==> config.mk <==
export PLATFORM = ihp-sg13g2
export DESIGN_NAME = uart_led_ctrl
export DESIGN_NICKNAME = d
export VERILOG_FILES = /design/src/rtl/uart_led_pkg.sv /design/src/rtl/led_blink_div.sv /design/src/rtl/uart_led_ctrl.sv
export SDC_FILE = /design/constraint.sdc
export NUM_CORES = 1
export LEC_CHECK = 0
export BUFFER_PORTS_ARGS = -buffer_cell sg13g2_buf_4
export CORE_MARGIN = 24
export CORE_UTILIZATION = 63
export CTS_BUF_LIST = sg13g2_buf_16
export CTS_CLUSTER_SIZE = 5
export DETAILED_ROUTE_END_ITERATION = 16
export GPL_ROUTABILITY_DRIVEN = 0
export PLACE_DENSITY = 0.84
export SETUP_SLACK_MARGIN = 0.5
export SYNTH_ARGS = -nofsm -noshare
export SYNTH_HDL_FRONTEND = slang
export SYNTH_SLANG_ARGS = --single-unit
==> constraint.sdc <==
create_clock -name clk -period 3.55 [get_ports clk]
set_clock_uncertainty 0.15 [all_clocks]
set_input_delay 0.1775 -clock clk [delete_from_list [all_inputs] [get_ports clk]]
set_output_delay 0.1775 -clock clk [all_outputs]
set_load 0.02 [all_outputs]
==> src/rtl/uart_led_pkg.sv <==
// uart_led_pkg: shared FSM states, frame constants and helpers for uart_led_ctrl
package uart_led_pkg;

    typedef enum logic [1:0] {
        S_SYNC = 2'd0,
        S_CMD  = 2'd1,
        S_ARG  = 2'd2,
        S_CHK  = 2'd3
    } led_fsm_t;

    localparam logic [7:0] SYNC_BYTE = 8'h55;
    localparam logic [7:0] OP_WRITE  = 8'h01;
    localparam logic [7:0] OP_SET    = 8'h02;
    localparam logic [7:0] OP_CLEAR  = 8'h03;
    localparam logic [7:0] OP_BLINK  = 8'h04;

    // Saturating byte increment: holds at 255 instead of wrapping.
    function automatic logic [7:0] sat_inc(input logic [7:0] v);
        return (v == 8'hFF) ? v : v + 8'd1;
    endfunction

endpackage

==> src/rtl/led_blink_div.sv <==
// led_blink_div: free-running divider producing a square-wave blink phase
module led_blink_div #(
    parameter int CLK_HZ   = 50_000_000,
    parameter int BLINK_HZ = 2
) (
    input  logic clk,
    input  logic rst_n,
    output logic phase
);

    localparam int HALF = (CLK_HZ / (2 * BLINK_HZ)) > 0 ? CLK_HZ / (2 * BLINK_HZ) : 1;
    localparam int W    = HALF > 1 ? $clog2(HALF) : 1;
    localparam logic [W-1:0] LAST = W'(HALF - 1);

    logic [W-1:0] cnt;

    // Count 0..HALF-1 and flip the phase each time the counter wraps.
    always_ff @(posedge clk or negedge rst_n) begin
        if (!rst_n) begin
            cnt   <= '0;
            phase <= 1'b0;
        end else if (cnt == LAST) begin
            cnt   <= '0;
            phase <= ~phase;
        end else begin
            cnt   <= cnt + W'(1);
        end
    end

endmodule

==> src/rtl/uart_led_ctrl.sv <==
// uart_led_ctrl: checksummed UART frame decoder driving an LED bank.
// Blink support (divider, mask, opcode 0x04) is built only when
// UART_LED_CTRL_BLINK_EN is defined; otherwise 0x04 is an unknown opcode.
module uart_led_ctrl import uart_led_pkg::*; #(
    parameter int N_LEDS      = 8,
    parameter int CLK_HZ      = 50_000_000,
    parameter int BLINK_HZ    = 2,
    parameter int TIMEOUT_CYC = 1_000_000
) (
    input  logic              clk,
    input  logic              rst_n,
    input  logic [7:0]        rx_data,
    input  logic              rx_valid,
    output logic [N_LEDS-1:0] leds,
    output logic              frame_ok,
    output logic              frame_err,
    output logic [7:0]        err_cnt
);

    localparam int TW = TIMEOUT_CYC > 1 ? $clog2(TIMEOUT_CYC) : 1;
    localparam logic [TW-1:0] TO_MAX = TW'(TIMEOUT_CYC - 1);

    led_fsm_t          fsm, fsm_d;
    logic              rx_valid_q;
    logic [7:0]        cmd, arg;
    logic [TW-1:0]     to_cnt;
    logic [N_LEDS-1:0] state, state_d, st_arg;
    logic              take, chk_ok, known, exec, bad, tmo;

    assign st_arg = arg[N_LEDS-1:0];

`ifdef UART_LED_CTRL_BLINK_EN
    logic              phase;
    logic [N_LEDS-1:0] mask, mask_d;

    led_blink_div #(
        .CLK_HZ   (CLK_HZ),
        .BLINK_HZ (BLINK_HZ)
    ) u_div (
        .clk   (clk),
        .rst_n (rst_n),
        .phase (phase)
    );

    assign known  = cmd inside {OP_WRITE, OP_SET, OP_CLEAR, OP_BLINK};
    assign mask_d = (exec && cmd == OP_BLINK) ? st_arg : mask;

    // Blink mask register, loaded only by an accepted blink frame.
    always_ff @(posedge clk or negedge rst_n) begin
        if (!rst_n) mask <= '0;
        else        mask <= mask_d;
    end

    // LEDs follow the next state so they change together with frame_ok.
    always_ff @(posedge clk or negedge rst_n) begin
        if (!rst_n) leds <= '0;
        else        leds <= state_d ^ (mask_d & {N_LEDS{phase}});
    end
`else
    assign known = cmd inside {OP_WRITE, OP_SET, OP_CLEAR};

    // LEDs follow the next state so they change together with frame_ok.
    always_ff @(posedge clk or negedge rst_n) begin
        if (!rst_n) leds <= '0;
        else        leds <= state_d;
    end
`endif

    // Byte strobe, frame verdict, timeout and next-state decode.
    always_comb begin
        take    = rx_valid & ~rx_valid_q;
        chk_ok  = (cmd ^ arg) == rx_data;
        exec    = take && fsm == S_CHK && chk_ok && known;
        bad     = take && fsm == S_CHK && !(chk_ok && known);
        tmo     = !take && fsm != S_SYNC && to_cnt == TO_MAX;
        state_d = !exec             ? state :
                  cmd == OP_WRITE   ? st_arg :
                  cmd == OP_SET     ? state | st_arg :
                  cmd == OP_CLEAR   ? state & ~st_arg : state;
        fsm_d   = fsm;
        if (tmo) fsm_d = S_SYNC;
        else if (take) begin
            case (fsm)
                S_SYNC:  fsm_d = (rx_data == SYNC_BYTE) ? S_CMD : S_SYNC;
                S_CMD:   fsm_d = S_ARG;
                S_ARG:   fsm_d = S_CHK;
                default: fsm_d = S_SYNC;
            endcase
        end
    end

    // Frame parser registers: edge detector, FSM, latched CMD/ARG.
    always_ff @(posedge clk or negedge rst_n) begin
        if (!rst_n) begin
            rx_valid_q <= 1'b0;
            fsm        <= S_SYNC;
            cmd        <= '0;
            arg        <= '0;
        end else begin
            rx_valid_q <= rx_valid;
            fsm        <= fsm_d;
            if (take && fsm == S_CMD) cmd <= rx_data;
            if (take && fsm == S_ARG) arg <= rx_data;
        end
    end

    // Inter-byte idle counter; held clear while hunting for SYNC.
    always_ff @(posedge clk or negedge rst_n) begin
        if (!rst_n)                            to_cnt <= '0;
        else if (take || tmo || fsm == S_SYNC) to_cnt <= '0;
        else                                   to_cnt <= to_cnt + TW'(1);
    end

    // LED state, status pulses and the saturating error counter.
    always_ff @(posedge clk or negedge rst_n) begin
        if (!rst_n) begin
            state     <= '0;
            frame_ok  <= 1'b0;
            frame_err <= 1'b0;
            err_cnt   <= '0;
        end else begin
            state     <= state_d;
            frame_ok  <= exec;
            frame_err <= bad | tmo;
            if (bad | tmo) err_cnt <= sat_inc(err_cnt);
        end
    end

endmodule

==> ihp-sg13g2_excerpts/config.mk <==
# Excerpt of ihp-sg13g2/config.mk
# A value set with ?= is a default, which the design's own settings replace.
export DONT_USE_CELLS += \
sg13g2_lgcp_1 \
sg13g2_sighold \
sg13g2_slgcp_1 \
sg13g2_dfrbp_2
export IO_PLACER_V ?= Metal2
export IO_PLACER_H ?= Metal3
export CORE_MARGIN ?= 17.5
export PLACE_DENSITY ?= 0.65
export MIN_ROUTING_LAYER    ?= Metal2
export MAX_ROUTING_LAYER    ?= Metal5
==> ihp-sg13g2_excerpts/tech.lef <==
# Excerpt of ihp-sg13g2/lef/sg13g2_tech.lef
LAYER Metal1
  TYPE ROUTING ;
  DIRECTION HORIZONTAL ;
  PITCH 0.42 ;
  WIDTH 0.16 ;
END Metal1
LAYER Metal2
  TYPE ROUTING ;
  DIRECTION VERTICAL ;
  PITCH 0.48 ;
  WIDTH 0.20 ;
END Metal2
LAYER Metal3
  TYPE ROUTING ;
  DIRECTION HORIZONTAL ;
  PITCH 0.42 ;
  WIDTH 0.20 ;
END Metal3
LAYER Metal4
  TYPE ROUTING ;
  DIRECTION VERTICAL ;
  PITCH 0.48 ;
  WIDTH 0.20 ;
END Metal4
LAYER Metal5
  TYPE ROUTING ;
  DIRECTION HORIZONTAL ;
  PITCH 0.42 ;
  WIDTH 0.20 ;
END Metal5
# Excerpt of ihp-sg13g2/lef/sg13g2_stdcell.lef
SITE CoreSite
  CLASS CORE ;
  SIZE 0.48 BY 3.78 ;
END CoreSite
==> ihp-sg13g2_excerpts/setRC.tcl <==
# Excerpt of ihp-sg13g2/setRC.tcl
# kohm/um and pF/um, for estimates until the routed wires are extracted.
set_layer_rc -layer Metal2 -resistance 2.53519E-03 -capacitance 1.69121E-04
set_layer_rc -layer Metal3 -resistance 1.54329E-03 -capacitance 1.82832E-04
set_layer_rc -layer Metal4 -resistance 6.31424E-04 -capacitance 1.66454E-04
set_layer_rc -layer Metal5 -resistance 6.84051E-04 -capacitance 8.57431E-05
set_wire_rc -signal -resistance 2.07259E-03 -capacitance 1.73072E-04
set_wire_rc -clock -resistance 2.48603E-03 -capacitance 1.44812E-04
==> ihp-sg13g2_excerpts/cells.lib <==
/* An excerpt, not the whole library; the values are those that the flow read. Cells: for some kinds
   of gate, the type with the most instances after synthesis of the first run. It also covers part
   of the worst setup path after synthesis of the first run. Some of that path's arcs have their
   delay table, with only the index points near the path's slews and loads. Where several tables fit
   an arc's edges, the slowest sets its delay; tables that set no delay on this path are left out.
   Other cells, attributes and tables are omitted. */
/* ihp-sg13g2/lib/sg13g2_stdcell_typ_1p20V_25C.lib */
library (sg13g2_stdcell_typ_1p20V_25C) {
  delay_model : table_lookup;
  capacitive_load_unit (1,pf);
  leakage_power_unit : "1pW";
  time_unit : "1ns";
  voltage_unit : "1V";
  nom_temperature : 25;
  nom_voltage : 1.2;
  operating_conditions (sg13g2_stdcell_typ_1p20V_25C) {
    process : 1;
    temperature : 25;
    voltage : 1.2;
  }
  lu_table_template (TIMING_DELAY_7x7ds1) {
    variable_1 : input_net_transition;
    variable_2 : total_output_net_capacitance;
  }
  cell (sg13g2_a21oi_1) {
    area : 9.072;
    cell_leakage_power : 114.477;
    pin (Y) {
      direction : "output";
      function : "!((A1*A2)+B1)";
      timing () {
        related_pin : "B1";
        timing_sense : negative_unate;
        timing_type : combinational;
        when : "(A1 * !A2)";
        cell_rise (TIMING_DELAY_7x7ds1) {
          index_1 ("0.0186, 0.0966");
          index_2 ("0.001, 0.0234");
          values ( \
            "0.0442518, 0.177882", \
            "0.0714742, 0.213119" \
          );
        }
      }
    }
    pin (A1) {
      direction : "input";
      capacitance : 0.00301392;
      rise_capacitance : 0.00298592;
      fall_capacitance : 0.00304192;
    }
    pin (A2) {
      direction : "input";
      capacitance : 0.00304949;
      rise_capacitance : 0.00309582;
      fall_capacitance : 0.00300316;
    }
    pin (B1) {
      direction : "input";
      capacitance : 0.00287829;
      rise_capacitance : 0.0029488;
      fall_capacitance : 0.00280779;
    }
  }
  cell (sg13g2_buf_8) {
    area : 23.5872;
    pin (X) {
      direction : "output";
      function : "A";
      timing () {
        related_pin : "A";
        timing_sense : positive_unate;
        timing_type : combinational;
        cell_rise (TIMING_DELAY_7x7ds1) {
          index_1 ("0.174, 0.3294");
          index_2 ("0.001, 0.1872");
          values ( \
            "0.118276, 0.194256", \
            "0.153844, 0.234287" \
          );
        }
      }
    }
    pin (A) {
      direction : "input";
      capacitance : 0.00856578;
      rise_capacitance : 0.00870885;
      fall_capacitance : 0.00842272;
    }
  }
  cell (sg13g2_dfrbpq_1) {
    area : 48.9888;
    cell_leakage_power : 510.516;
    pin (Q) {
      direction : "output";
      function : "IQ";
      timing () {
        related_pin : "CLK";
        timing_sense : non_unate;
        timing_type : rising_edge;
        cell_fall (TIMING_DELAY_7x7ds1) {
          index_1 ("0.0186, 0.0966, 0.174");
          index_2 ("0.001, 0.0234");
          values ( \
            "0.154285, 0.209118", \
            "0.191894, 0.246853", \
            "0.217177, 0.272107" \
          );
        }
      }
    }
    pin (CLK) {
      direction : "input";
      capacitance : 0.00276968;
      rise_capacitance : 0.00296935;
      fall_capacitance : 0.00253673;
    }
    pin (D) {
      direction : "input";
      capacitance : 0.00141962;
      rise_capacitance : 0.00140953;
      fall_capacitance : 0.00142972;
    }
    pin (RESET_B) {
      direction : "input";
      capacitance : 0.00508666;
      rise_capacitance : 0.00509659;
      fall_capacitance : 0.00507838;
    }
    ff (IQ,IQN) {
      clear : "RESET_B'";
      clocked_on : "CLK";
      next_state : "D";
    }
  }
  cell (sg13g2_nand2_1) {
    area : 7.2576;
    cell_leakage_power : 81.2456;
    pin (Y) {
      direction : "output";
      function : "!(A*B)";
    }
    pin (A) {
      direction : "input";
      capacitance : 0.00288593;
      rise_capacitance : 0.00292764;
      fall_capacitance : 0.00284422;
    }
    pin (B) {
      direction : "input";
      capacitance : 0.00297812;
      rise_capacitance : 0.00309603;
      fall_capacitance : 0.0028602;
    }
  }
  cell (sg13g2_nand3_1) {
    area : 9.072;
    pin (Y) {
      direction : "output";
      function : "!(A*B*C)";
      timing () {
        related_pin : "B";
        timing_sense : negative_unate;
        timing_type : combinational;
        cell_fall (TIMING_DELAY_7x7ds1) {
          index_1 ("0.0966, 0.174");
          index_2 ("0.001, 0.0234");
          values ( \
            "0.0793009, 0.223065", \
            "0.0964369, 0.254611" \
          );
        }
      }
    }
    pin (A) {
      direction : "input";
      capacitance : 0.00287977;
      rise_capacitance : 0.00291574;
      fall_capacitance : 0.0028438;
    }
    pin (B) {
      direction : "input";
      capacitance : 0.00300949;
      rise_capacitance : 0.00311491;
      fall_capacitance : 0.00290407;
    }
    pin (C) {
      direction : "input";
      capacitance : 0.00297917;
      rise_capacitance : 0.00310025;
      fall_capacitance : 0.00285809;
    }
  }
  cell (sg13g2_nor2_1) {
    area : 7.2576;
    cell_leakage_power : 82.9235;
    pin (Y) {
      direction : "output";
      function : "!(A+B)";
    }
    pin (A) {
      direction : "input";
      capacitance : 0.00304068;
      rise_capacitance : 0.00301218;
      fall_capacitance : 0.00306918;
    }
    pin (B) {
      direction : "input";
      capacitance : 0.00291906;
      rise_capacitance : 0.00299277;
      fall_capacitance : 0.00284534;
    }
  }
  cell (sg13g2_nor4_2) {
    area : 21.7728;
    pin (Y) {
      direction : "output";
      function : "!(A+B+C+D)";
      timing () {
        related_pin : "B";
        timing_sense : negative_unate;
        timing_type : combinational;
        cell_rise (TIMING_DELAY_7x7ds1) {
          index_1 ("0.0186, 0.0966");
          index_2 ("0.001, 0.0468, 0.078");
          values ( \
            "0.106402, 0.381209, 0.565723", \
            "0.131772, 0.407908, 0.592791" \
          );
        }
      }
    }
    pin (A) {
      direction : "input";
      capacitance : 0.00575888;
      rise_capacitance : 0.00569235;
      fall_capacitance : 0.0058254;
    }
    pin (B) {
      direction : "input";
      capacitance : 0.00571716;
      rise_capacitance : 0.00569981;
      fall_capacitance : 0.0057345;
    }
    pin (C) {
      direction : "input";
      capacitance : 0.00567206;
      rise_capacitance : 0.00570015;
      fall_capacitance : 0.00564397;
    }
    pin (D) {
      direction : "input";
      capacitance : 0.00553397;
      rise_capacitance : 0.00571868;
      fall_capacitance : 0.00534926;
    }
  }
  cell (sg13g2_xnor2_1) {
    area : 14.5152;
    cell_leakage_power : 194.767;
    pin (Y) {
      direction : "output";
      function : "!(A^B)";
    }
    pin (A) {
      direction : "input";
      capacitance : 0.00562179;
      rise_capacitance : 0.00565498;
      fall_capacitance : 0.0055886;
    }
    pin (B) {
      direction : "input";
      capacitance : 0.00508831;
      rise_capacitance : 0.00510961;
      fall_capacitance : 0.00506701;
    }
  }
}
# ---- Word level (Yosys, flattened, before mapping)
# Cells that the tools add are included.
# Widths: inputs -> output; s select.
dict set report op_classes {
  addsub 2
  n_eq_ne 10
  muxes 8
  bitwise_logic 8
  n_reduce_logical 19
}
# cell n
set ops {}
lappend ops {{$mux 8} 3}
lappend ops {{$add 20x1->20 const B} 1}
lappend ops {{$eq 20x20->1 const B} 1}
lappend ops {{$mux 20} 1}
lappend ops {{$eq 8x2->1 const B} 2}
lappend ops {{$logic_and 1x1->1} 9}
lappend ops {{$add 8x1->8 const B} 1}
lappend ops {{$and 8x8->8} 1}
lappend ops {{$eq 8x1->1 const B} 1}
lappend ops {{$eq 8x7->1 const B} 1}
lappend ops {{$eq 8x8->1} 1}
lappend ops {{$eq 8x8->1 const B} 1}
lappend ops {{$not 8->8} 1}
lappend ops {{$or 8x8->8} 1}
lappend ops {{$xor 8x8->8} 1}
lappend ops {{$pmux 2 s3} 1}
lappend ops {{$eq 2x2->1 const B} 2}
lappend ops {{$mux 2} 2}
lappend ops {{$reduce_and 2->1} 2}
lappend ops {{$reduce_bool 2->1} 2}
lappend ops {{$reduce_bool 3->1} 1}
lappend ops {{$eq 2x1->1 const B} 1}
lappend ops {{$logic_not 1->1} 2}
lappend ops {{$logic_not 2->1} 1}
lappend ops {{5 further kinds} 7}
dict set report totals {
  ff_bits 57
  out_inout_bits 18
  word_cells 56
}

# ---- Longest topological paths before layout
# Gate-level depths: netlist of the first run.
dict set report depth {
  depth_word 8
  ltp_mapped 9
  depth_no_buf 6
}

# ---- Least setup slack after synthesis of the first run
# No wires, ideal clock.
dict set report synth_path {
  kind {reg2reg}
  start {reg cmd[6]}
  end {reg state[6]}
  setup_ns 0.123
  t_arrival_ns 1.216
  t_required_ns 3.277
  path_slack_ns 2.061
  stages_incl_launch_ff 9
  n_path_buf 2
  cell_sequence {dfrbpq_1 > nor4_2 > nand3_1 > buf_4 > nand2b_2 > nor4_2 > buf_8 > a21oi_2 > a21oi_1}
}
dict set report synth_via {
  elab_chain_len 5
  elab_cells_between_ends 11
  cone_classes {eq/ne: 4; mux: 2; bitwise: 1; reduce/logical: 4}
}
# item line_no
set synth_rtl {}
lappend synth_rtl {{start, declared} uart_led_ctrl.sv:25} ;# logic [7:0] cmd, arg;
lappend synth_rtl {{start signal, assigned} uart_led_ctrl.sv:102} ;# if (take && fsm == S_CMD) cmd <= rx_data;
lappend synth_rtl {{$xor 8x8->8} uart_led_ctrl.sv:72} ;# chk_ok = (cmd ^ arg) == rx_data;
lappend synth_rtl {{$eq 8x8->1} uart_led_ctrl.sv:72}
lappend synth_rtl {{$logic_and 1x1->1} uart_led_ctrl.sv:73} ;# exec = take && fsm == S_CHK && chk_ok && known;
lappend synth_rtl {{$logic_and 1x1->1 (*)} uart_led_ctrl.sv:73}
lappend synth_rtl {{named net exec} uart_led_ctrl.sv:28} ;# logic take, chk_ok, known, exec, bad, tmo;
lappend synth_rtl {{$reduce_and 2->1 (no source line) (*)} -}
lappend synth_rtl {{end signal, assigned} uart_led_ctrl.sv:122} ;# state <= state_d;
lappend synth_rtl {{end, declared} uart_led_ctrl.sv:27} ;# logic [N_LEDS-1:0] state, state_d, st_arg;
# The timed path passes the listed nets; every way through them passes the cells marked *.
# A chain may end at the register's enable or synchronous reset.

# ---- Final worst setup path of the first run
dict set report layout_path {
  start {in rx_valid}
  end {reg state[3]}
}
dict set report layout_via {
  elab_chain_len 5
}
# item line_no
set layout_rtl {}
lappend layout_rtl {{start, declared} uart_led_ctrl.sv:13} ;# input logic rx_valid,
lappend layout_rtl {{$and 1x1->1} uart_led_ctrl.sv:71} ;# take = rx_valid & ~rx_valid_q;
lappend layout_rtl {{$logic_and 1x1->1 (3 in a row)} uart_led_ctrl.sv:73}
lappend layout_rtl {{$reduce_and 2->1 (no source line)} -}
# Every way passes these cells.

# ---- Use of the excerpt's cells after synthesis of the first run
# cell n area_um2
set synth_cell_usage {}
lappend synth_cell_usage {dfrbpq_1 57 2792.4}
lappend synth_cell_usage {nand2_1 31 225.0}
lappend synth_cell_usage {nor2_1 28 203.2}
lappend synth_cell_usage {xnor2_1 22 319.3}
lappend synth_cell_usage {a21oi_1 18 163.3}
lappend synth_cell_usage {nand3_1 8 72.6}
lappend synth_cell_usage {nor4_2 3 65.3}
lappend synth_cell_usage {buf_8 2 47.2}
lappend synth_cell_usage {{other types (23)} 120 1407.9}
lappend synth_cell_usage {total 289 5296.2}

# ---- Slew, load and delay along the worst setup path after synthesis of the first run
# No wires, ideal clock.
dict set report synth_path_start {
  kind {reg2reg}
  launch_clock_arrival_ns 0.0000
}
# cell pins edge_in_out input_slew_ns fanout load_pF arc_delay_ns
set synth_arcs {}
lappend synth_arcs {dfrbpq_1 CLK->Q rise->fall 0.0000 3 0.0142 0.1777}
lappend synth_arcs {nor4_2 A->Y fall->rise 0.0524 2 0.0062 0.1536}
lappend synth_arcs {nand3_1 B->Y rise->fall 0.1166 1 0.0036 0.1005}
lappend synth_arcs {buf_4 A->X fall->fall 0.0651 9 0.0250 0.1016}
lappend synth_arcs {nand2b_2 A_N->Y fall->fall 0.0352 3 0.0109 0.1148}
lappend synth_arcs {nor4_2 B->Y fall->rise 0.0561 8 0.0304 0.2953}
lappend synth_arcs {buf_8 A->X rise->rise 0.3161 10 0.0315 0.1639}
lappend synth_arcs {a21oi_2 A2->Y rise->fall 0.0423 1 0.0028 0.0532}
lappend synth_arcs {a21oi_1 B1->Y fall->rise 0.0428 1 0.0014 0.0552}
dict set report synth_path_end {
  t_arrival_ns 1.2157
  t_required_ns 3.2768
  path_slack_ns 2.0610
}

==> out/metrics.csv, run 1 <==
stage,metric,value,unit
run_status,outcome,"finished, violations left",
run_status,violations,max-fanout violations,
clock_network,post-cts-setup-buffer-count,0,
route,wl,9140,µm
route,drt-metal2-wl,4880,µm
logic_synthesis,synthCells,289,
logic_synthesis,yosysMostFrequentCell,dfrbpq_1,
timing,fmax,525,MHz
floorplan,start_util,0.664,
worst_setup_path,rr_endpoint,state[3],
timing,finalSetupViolations,0,
timing,setup_ws,1640,ps
placed_design,io_buffers,28,
pwr,power,2.43,mW
pwr,clkPwrFrac,0.384,
worst_setup_path,rrSetupSlack,1740,ps
floorplan,die_x,140,µm
floorplan,fp.dieH,140,µm
logic_synthesis,ys_seq_elements,57,
timing,rsz0062_at_grt,no,
worst_setup_path,end_kind,flop,
timing,maxSlewViolCount,0,
clock_network,insertion_delay,210,ps
logic_synthesis,ys_seq_area_frac,0.527,
worst_setup_path,crit_required,3490,ps
timing,slew_headroom,0.834,
pwr,powerDensity,370,nW/µm²
clock_network,cts_sinks,57,
logic_synthesis,synth_cell_types,31,
grt,track_usage,0.0690,
logic_synthesis,ys.warnings.count,1,
timing,timing.setup.tns,0,ps
grt,antenna_found_initial,0,
finish,stdcell_count,353,
finish,post-route-util,0.825,
floorplan,num_rows,23,
min_path,worstHoldPathType,in -> reg,
worst_setup_path,rr_worst_depth,8,
worst_setup_path,worstReg2RegStart,arg[6],
clock_network,htree_levels,4,
finish,fillCellCount,282,
pwr,vdd_drop_max,2780,µV
finish,area_delta_synth_final,24.2,%
worst_setup_path,criticalPathCategory,in -> reg,
pwr,p_sw_frac,0.220,
route,final_antenna_net_count,0,
timing,tightest_slew,416,ps
route,drt_iter0_drc,169,
logic_synthesis,yosys-top-cells-count,"dfrbpq_1 (57), nand2_1 (31), nor2_1 (28)",
clock_network,cts_tree,built,
placed_design,dp_hpwl,6230,µm
route,vias,2260,
worst_setup_path,critPathArrivalTime,1840,ps
min_path,worst_hold_path.num_cells,2,
clock_network,path_clk_slew,20,ps
clock_network,cts_resized,0,
clock_network,clockRootBuffer,buf_16,
route,wl_metal4,294,µm
pwr,p_leak,146,nW
finish,final_cell_area,6580,µm²
timing,hold-worst-slack,32.9,ps
grt,grt_pass1_vias,2363,
pwr,comb_power_share,0.155,
grt,grt_pass1_wl,15100,µm
logic_synthesis,synth_area_per_cell,18.3,µm²
timing,layout_min_cycle_time,1910,ps
route,wl_metal3,3940,µm
floorplan,core,7970,µm²
logic_synthesis,synthesis.area,5300,µm²
pwr,switching_power,535,µW
job,cap_violations,0,
logic_synthesis,synth_top_area_cell,dfrbpq_1,
timing,post-route-period-util,0.537,
min_path,min_from,rx_data[6],
logic_synthesis,synth_nets,300,
timing,drv_fanout,1,
placed_design,dpl_worst_slack,1740,ps
finish,drive_above_1_share,0.142,
route,drc,0,
finish,nets,359,
pwr,pwr-share-seq,0.462,
placed_design,placed_area,5720,µm²
clock_network,cts_buffers,17,
route,drt-pass1-iter-count,4,
worst_setup_path,setup.worst_path.start_class,input pin,
placed_design,place_inst,326,
grt,grt_overflow_total,0,
floorplan,die_area,19500,µm²
route,via_per_inst,6.40,
route,wl_per_cell,25.9,µm
finish,n_antenna_cell,0,
grt,grt_max_degree,17,
logic_synthesis,synth_ff_type,dfrbpq_1,
logic_synthesis,synth_top_area_frac,0.527,
worst_setup_path,critPathMaxFanout,8,
floorplan,io_pins,29,
timing,final-hold-violation-count,0,
logic_synthesis,synth_area_leaders,"dfrbpq_1 (53%), xnor2_1 (6.0%), xor2_1 (5.2%), mux2_1 (5.1%), nand2_1 (4.2%)",
pwr,power.internal,1.90,mW
floorplan,taps,0,
route,routed.top_layer,Metal5,
min_path,min_to,arg[6],
clock_network,cts_max_path_buffers,2,
registers in the layout, indices dropped and copies added, names as in the netlist:
| signal | flops |
|---|---|
| to_cnt | 20 |
| err_cnt | 8 |
| state | 8 |
| frame_ok | 1 |
| cmd | 8 |
| arg | 8 |
| frame_err | 1 |
| rx_valid_q | 1 |
| fsm | 2 |
final cells by class:
class,count,area (µm²),area share
clock buffers,17,771,0.117
clock inverters,7,38.1,0.00579
inverters,5,27.2,0.00414
multi-input cells,217,2350,0.358
flip-flops and latches,57,2790,0.425
repair buffers,50,593,0.0902
worst max-delay path: stages:
cell and delay, ps:
dlygate4sd3_1 360, buf_4 100, nor2b_1 170, nand3_1 210, nor4_2 300, buf_1 200, buf_1 150, a21oi_1 90
a21oi_1 80
logic make-up after synthesis:
| logic type | count (synthesis) | share of synthesized area |
|---|---|---|
| AND/OR/NAND/NOR | 126 | 0.218 |
| flip-flops | 57 | 0.527 |
| XOR/XNOR | 41 | 0.112 |
| AO/OA/AOI/OAI | 35 | 0.0623 |
| multiplexers | 15 | 0.0514 |
| buffers and inverters | 15 | 0.0284 |
metal layers:
layer,vias to the layer above,global-route usage
Metal4,2,0
Metal2,1037,0.182
Metal1,1162,-
Metal3,59,0.104
Metal5,-,0
worst max-delay path by stage:
| stage | from | end | cells past startpoint |
|---|---|---|---|
| floorplan | cmd[6] | state[6] | 8 |
| global placement | arg[6] | state[7] | 8 |
| detailed placement | arg[2] | state[3] | 8 |
| CTS | rx_valid | state[3] | 9 |
| global route | rx_valid | state[4] | 9 |
| finish | rx_valid | state[3] | 9 |
power by group through the flow:
stage / clock [mW] / combinational, mW / sequential (mW)
after global routing: 0.970 / 0.420 / 1.14
final: 0.934 / 0.377 / 1.12
after floorplan: 0 / 0.301 / 1.10
after detailed placement: 0 / 0.361 / 1.13
after CTS: 0.943 / 0.373 / 1.13
after global placement: 0 / 0.352 / 1.12
placed cells by master, fill, tap and decap left out, types with 3 or more instances in the layout:
cell           count
and4_1             3
nor4_2             3
o21ai_1           13
nor2b_1            3
nand3_1            8
buf_16            17
and3_1             5
buf_1             19
nor2_1            28
buf_4             28
and2_1            14
inv_1             12
nand2_1           31
mux2_1            15
dlygate4sd3_1      3
dfrbpq_1          57
xnor2_1           22
nand4_1            9
xor2_1            19
a21oi_1           18
nor3_1            10
repair_timing:
| action | 4_1_cts | 5_1_grt |
|---|---|---|
| hold buffers | 3 | 0 |
| endpoints found under the setup margin | 0 | 0 |
| hold endpoints to repair | 5 | 0 |
Power figures use the tool's default switching activity.
==> run 2, diff against run 1 <==
- ABC_AREA: default -> 1
- CORE_UTILIZATION: 63 -> 52
- PLACE_DENSITY: 0.84 -> 0.74
- clock period: 3.55 -> 1.6 ns (I/O delays scaled with it)
==> out/metrics.csv, run 2 <==
stage,metric,value,unit,change
logic_synthesis,synthCells,302,,+4.5%
timing,finalSetupViolations,22,,+22
run_status,violations,"max-fanout violations, negative setup slack",,
placed_design,io_buffers,28,,unchanged
floorplan,io_pins,29,,unchanged
worst_setup_path,rr_endpoint,to_cnt[15],,
clock_network,insertion_delay,210,ps,about the same
worst_setup_path,setup.worst_path.start_class,flop,,
finish,area_delta_synth_final,52.7,%,
logic_synthesis,ys.warnings.count,1,,unchanged
logic_synthesis,yosysMostFrequentCell,dfrbpq_1,,
timing,fmax,538,MHz,
route,wl,13000,µm,+42%
logic_synthesis,yosys-top-cells-count,"dfrbpq_1 (57), inv_1 (45), nor2_1 (39)",,
worst_setup_path,worstReg2RegStart,to_cnt[0],,
worst_setup_path,crit_path_top_delay_cell,nand4_1,,
clock_network,cts_sinks,57,,unchanged
logic_synthesis,synthesis.area,4890,µm²,-7.6%
route,drc,0,,unchanged
grt,grt_pass1_wl,17000,µm,+13%
worst_setup_path,crit_required,1520,ps,-1970 ps
logic_synthesis,synth_area_per_cell,16.2,µm²,-12%
finish,n_antenna_cell,0,,unchanged
logic_synthesis,ys_seq_elements,57,,unchanged
worst_setup_path,endpoint,to_cnt[15],,
clock_network,cts_max_path_buffers,2,,unchanged
placed_design,place_inst,350,,+7.4%
grt,antenna_found_initial,0,,unchanged
finish,stdcell_count,469,,+33%
worst_setup_path,rr_worst_depth,13,,+5
clock_network,path_clk_slew,20,ps,about the same
run_status,outcome,"finished, violations left",,
worst_setup_path,cp_num_cells,13,,+4
clock_network,cts_tree,built,,
finish,final_common_cell,buf_1,,
clock_network,htree_levels,4,,unchanged
job,cap_violations,0,,unchanged
logic_synthesis,synth_nets,313,,+4.3%
grt,grt_max_degree,17,,unchanged
route,via_per_inst,6.17,,-3.6%
timing,final-hold-violation-count,0,,unchanged
clock_network,clockRootBuffer,buf_16,,
min_path,worstHoldPathType,in -> async,,
route,wl_per_cell,27.6,µm,+6.8%
floorplan,num_rows,25,,+8.7%
worst_setup_path,path_delay_family,simple AND/OR/NAND/NOR gates,,
route,routed.top_layer,Metal5,,
finish,final_cell_mix,"buf_1 (70), dfrbpq_1 (52), inv_1 (50)",,
logic_synthesis,synth_top_area_frac,0.571,,+0.0434
worst_setup_path,critPathArrivalTime,1780,ps,-60 ps
timing,layout_min_cycle_time,1860,ps,
logic_synthesis,synth_cell_types,25,,-19%
route,vias,2894,,+28%
timing,rsz0062_at_grt,yes,,
worst_setup_path,end_kind,flop,,
worst_setup_path,crit_chain,nand2_2 > nor3_2 > nand4_1 > nor3_2 > nand3_1 > nor3_2 > nand3_1 > buf_2 > buf_1 > buf_2 > inv_2 > nor2_1 > nor3_2,,
worst_setup_path,cp_common_cell,nor3_2,,
worst_setup_path,rrSetupSlack,-260,ps,-2000 ps
floorplan,core,9160,µm²,+15%
logic_synthesis,synth_ff_type,dfrbpq_1,,
route,final_antenna_net_count,0,,unchanged
timing,post-route-period-util,1.16,,
floorplan,taps,0,,unchanged
logic_synthesis,synth_top_area_cell,dfrbpq_1,,
timing,setup_ws,-260,ps,-1900 ps
grt,grt_pass1_vias,2639,,+12%
finish,top_register,to_cnt,,
pwr,vdd_drop_max,7540,µV,+170%
timing,maxSlewViolCount,0,,unchanged
worst_setup_path,cp_num_buf_inv,4,,unchanged
route,wl_metal4,1270,µm,+330%
floorplan,fp.dieH,145,µm,+3.8%
timing,tightest_slew,322,ps,-93.7 ps
route,drt-metal2-wl,6910,µm,+42%
route,drt_iter0_drc,299,,+77%
grt,track_usage,0.0714,,+0.00240
pwr,powerDensity,807,nW/µm²,+120%
route,drt-pass1-iter-count,5,,+1
floorplan,die_x,145,µm,+3.8%
logic_synthesis,ys_seq_area_frac,0.571,,+0.0434
grt,grt_overflow_total,0,,unchanged
finish,nets,467,,+30%
clock_network,cts_buffers,17,,unchanged
logic_synthesis,synth_area_leaders,"dfrbpq_1 (57%), o21ai_1 (6.7%), nor2_1 (5.8%), xnor2_1 (5.3%), inv_1 (5.0%)",,
floorplan,die_area,21000,µm²,+7.8%
timing,slew_headroom,0.872,,+0.0374
floorplan,start_util,0.534,,-0.130
timing,drv_fanout,1,,unchanged
worst_setup_path,critPathMaxFanout,2,,-6
worst_setup_path,worstSetupStartpoint,to_cnt[0],,
timing,timing.setup.tns,-2180,ps,-2180 ps
worst_setup_path,criticalPathCategory,reg -> reg,,
route,wl_metal3,4750,µm,+20%
finish,largest_reg_flops,20,,unchanged
worst_setup_path,max_stage_delay,220,ps,-140 ps
placed_design,dp_hpwl,6170,µm,-0.94%
pwr,p_leak,189,nW,+30%
finish,drive_above_1_share,0.303,,+0.161
## run 2: cell types whose count changed after synthesis, sizes merged, moves of 5 or more
cell / before / now
mux2: 15 / 0
and2: 14 / 2
buf: 10 / 5
nor2: 28 / 40
inv: 5 / 45
nor3: 10 / 26
a21oi: 19 / 7
xor2: 19 / 0
nand4: 9 / 4
o21ai: 13 / 36
## run 2: where the power goes
group	total (mW)	internal (mW)	switching, mW
Combinational	1.28	0.559	0.718
Sequential	2.59	2.37	0.217
Clock	2.16	1.56	0.604
Total	6.03	4.49	1.54
## run 2: per-layer routing
| metal | vias to the layer above | GRT usage |
|---|---|---|
| Metal1 | 1346 | - |
| Metal2 | 1358 | 0.194 |
| Metal3 | 184 | 0.0999 |
| Metal4 | 6 | 0.00388 |
| Metal5 | - | 0 |
## run 2: repair_timing
item / 4_1_cts / 5_1_grt
setup buffers: 57 / 20
endpoints found under the hold margin: 22 / 0
pin swaps: 16 / 10
endpoints found under the setup margin: 51 / 48
hold buffers: 10 / 0
gates resized for setup: 38 / 30
## run 2: how the worst min path moves through the flow
stage                       to  slack, ps  depth (start not counted)
floorplan           rx_valid_q        -40                          0
global placement    rx_valid_q         30                          1
detailed placement  rx_valid_q         30                          1
CTS                   frame_ok         40                          4
global route         to_cnt[4]         90                          2
finish               to_cnt[3]         90                          2
## run 2: kinds of logic (layout without fill, tap and decap cells)
| logic type | count (synthesis) | count (layout) | share of synthesized area |
|---|---|---|---|
| buf+inv | 50 | 217 | 0.0575 |
| xor+xnor | 18 | 18 | 0.0534 |
| flops | 57 | 57 | 0.571 |
| compound gates | 45 | 45 | 0.0845 |
| simple gates | 132 | 132 | 0.234 |
## run 2: through the flow
step	worst slack, ps	instance area [µm²]	total power [mW]	util	hold slack, ps
6_report	-260	7470	6.03	0.815	90.1
5_1_grt	-412	7470	6.24	0.815	90.5
4_1_cts	-33.5	7190	5.81	0.785	44.0
3_5_place_dp	-61.0	5570	3.48	0.608	31.1
3_3_place_gp	31.1	5570	3.43	0.608	30.8
2_1_floorplan	-95.2	5020	3.18	-	-37.8
## run 2: cell type report
class | instances | area (µm²)
repair buffers | 140 | 1490
fillers | 287 | 1690
clock inverters | 15 | 81.6
flip-flops and latches | 57 | 2800
multi-input cells | 195 | 2050
inverters | 45 | 274
clock buffers | 17 | 771
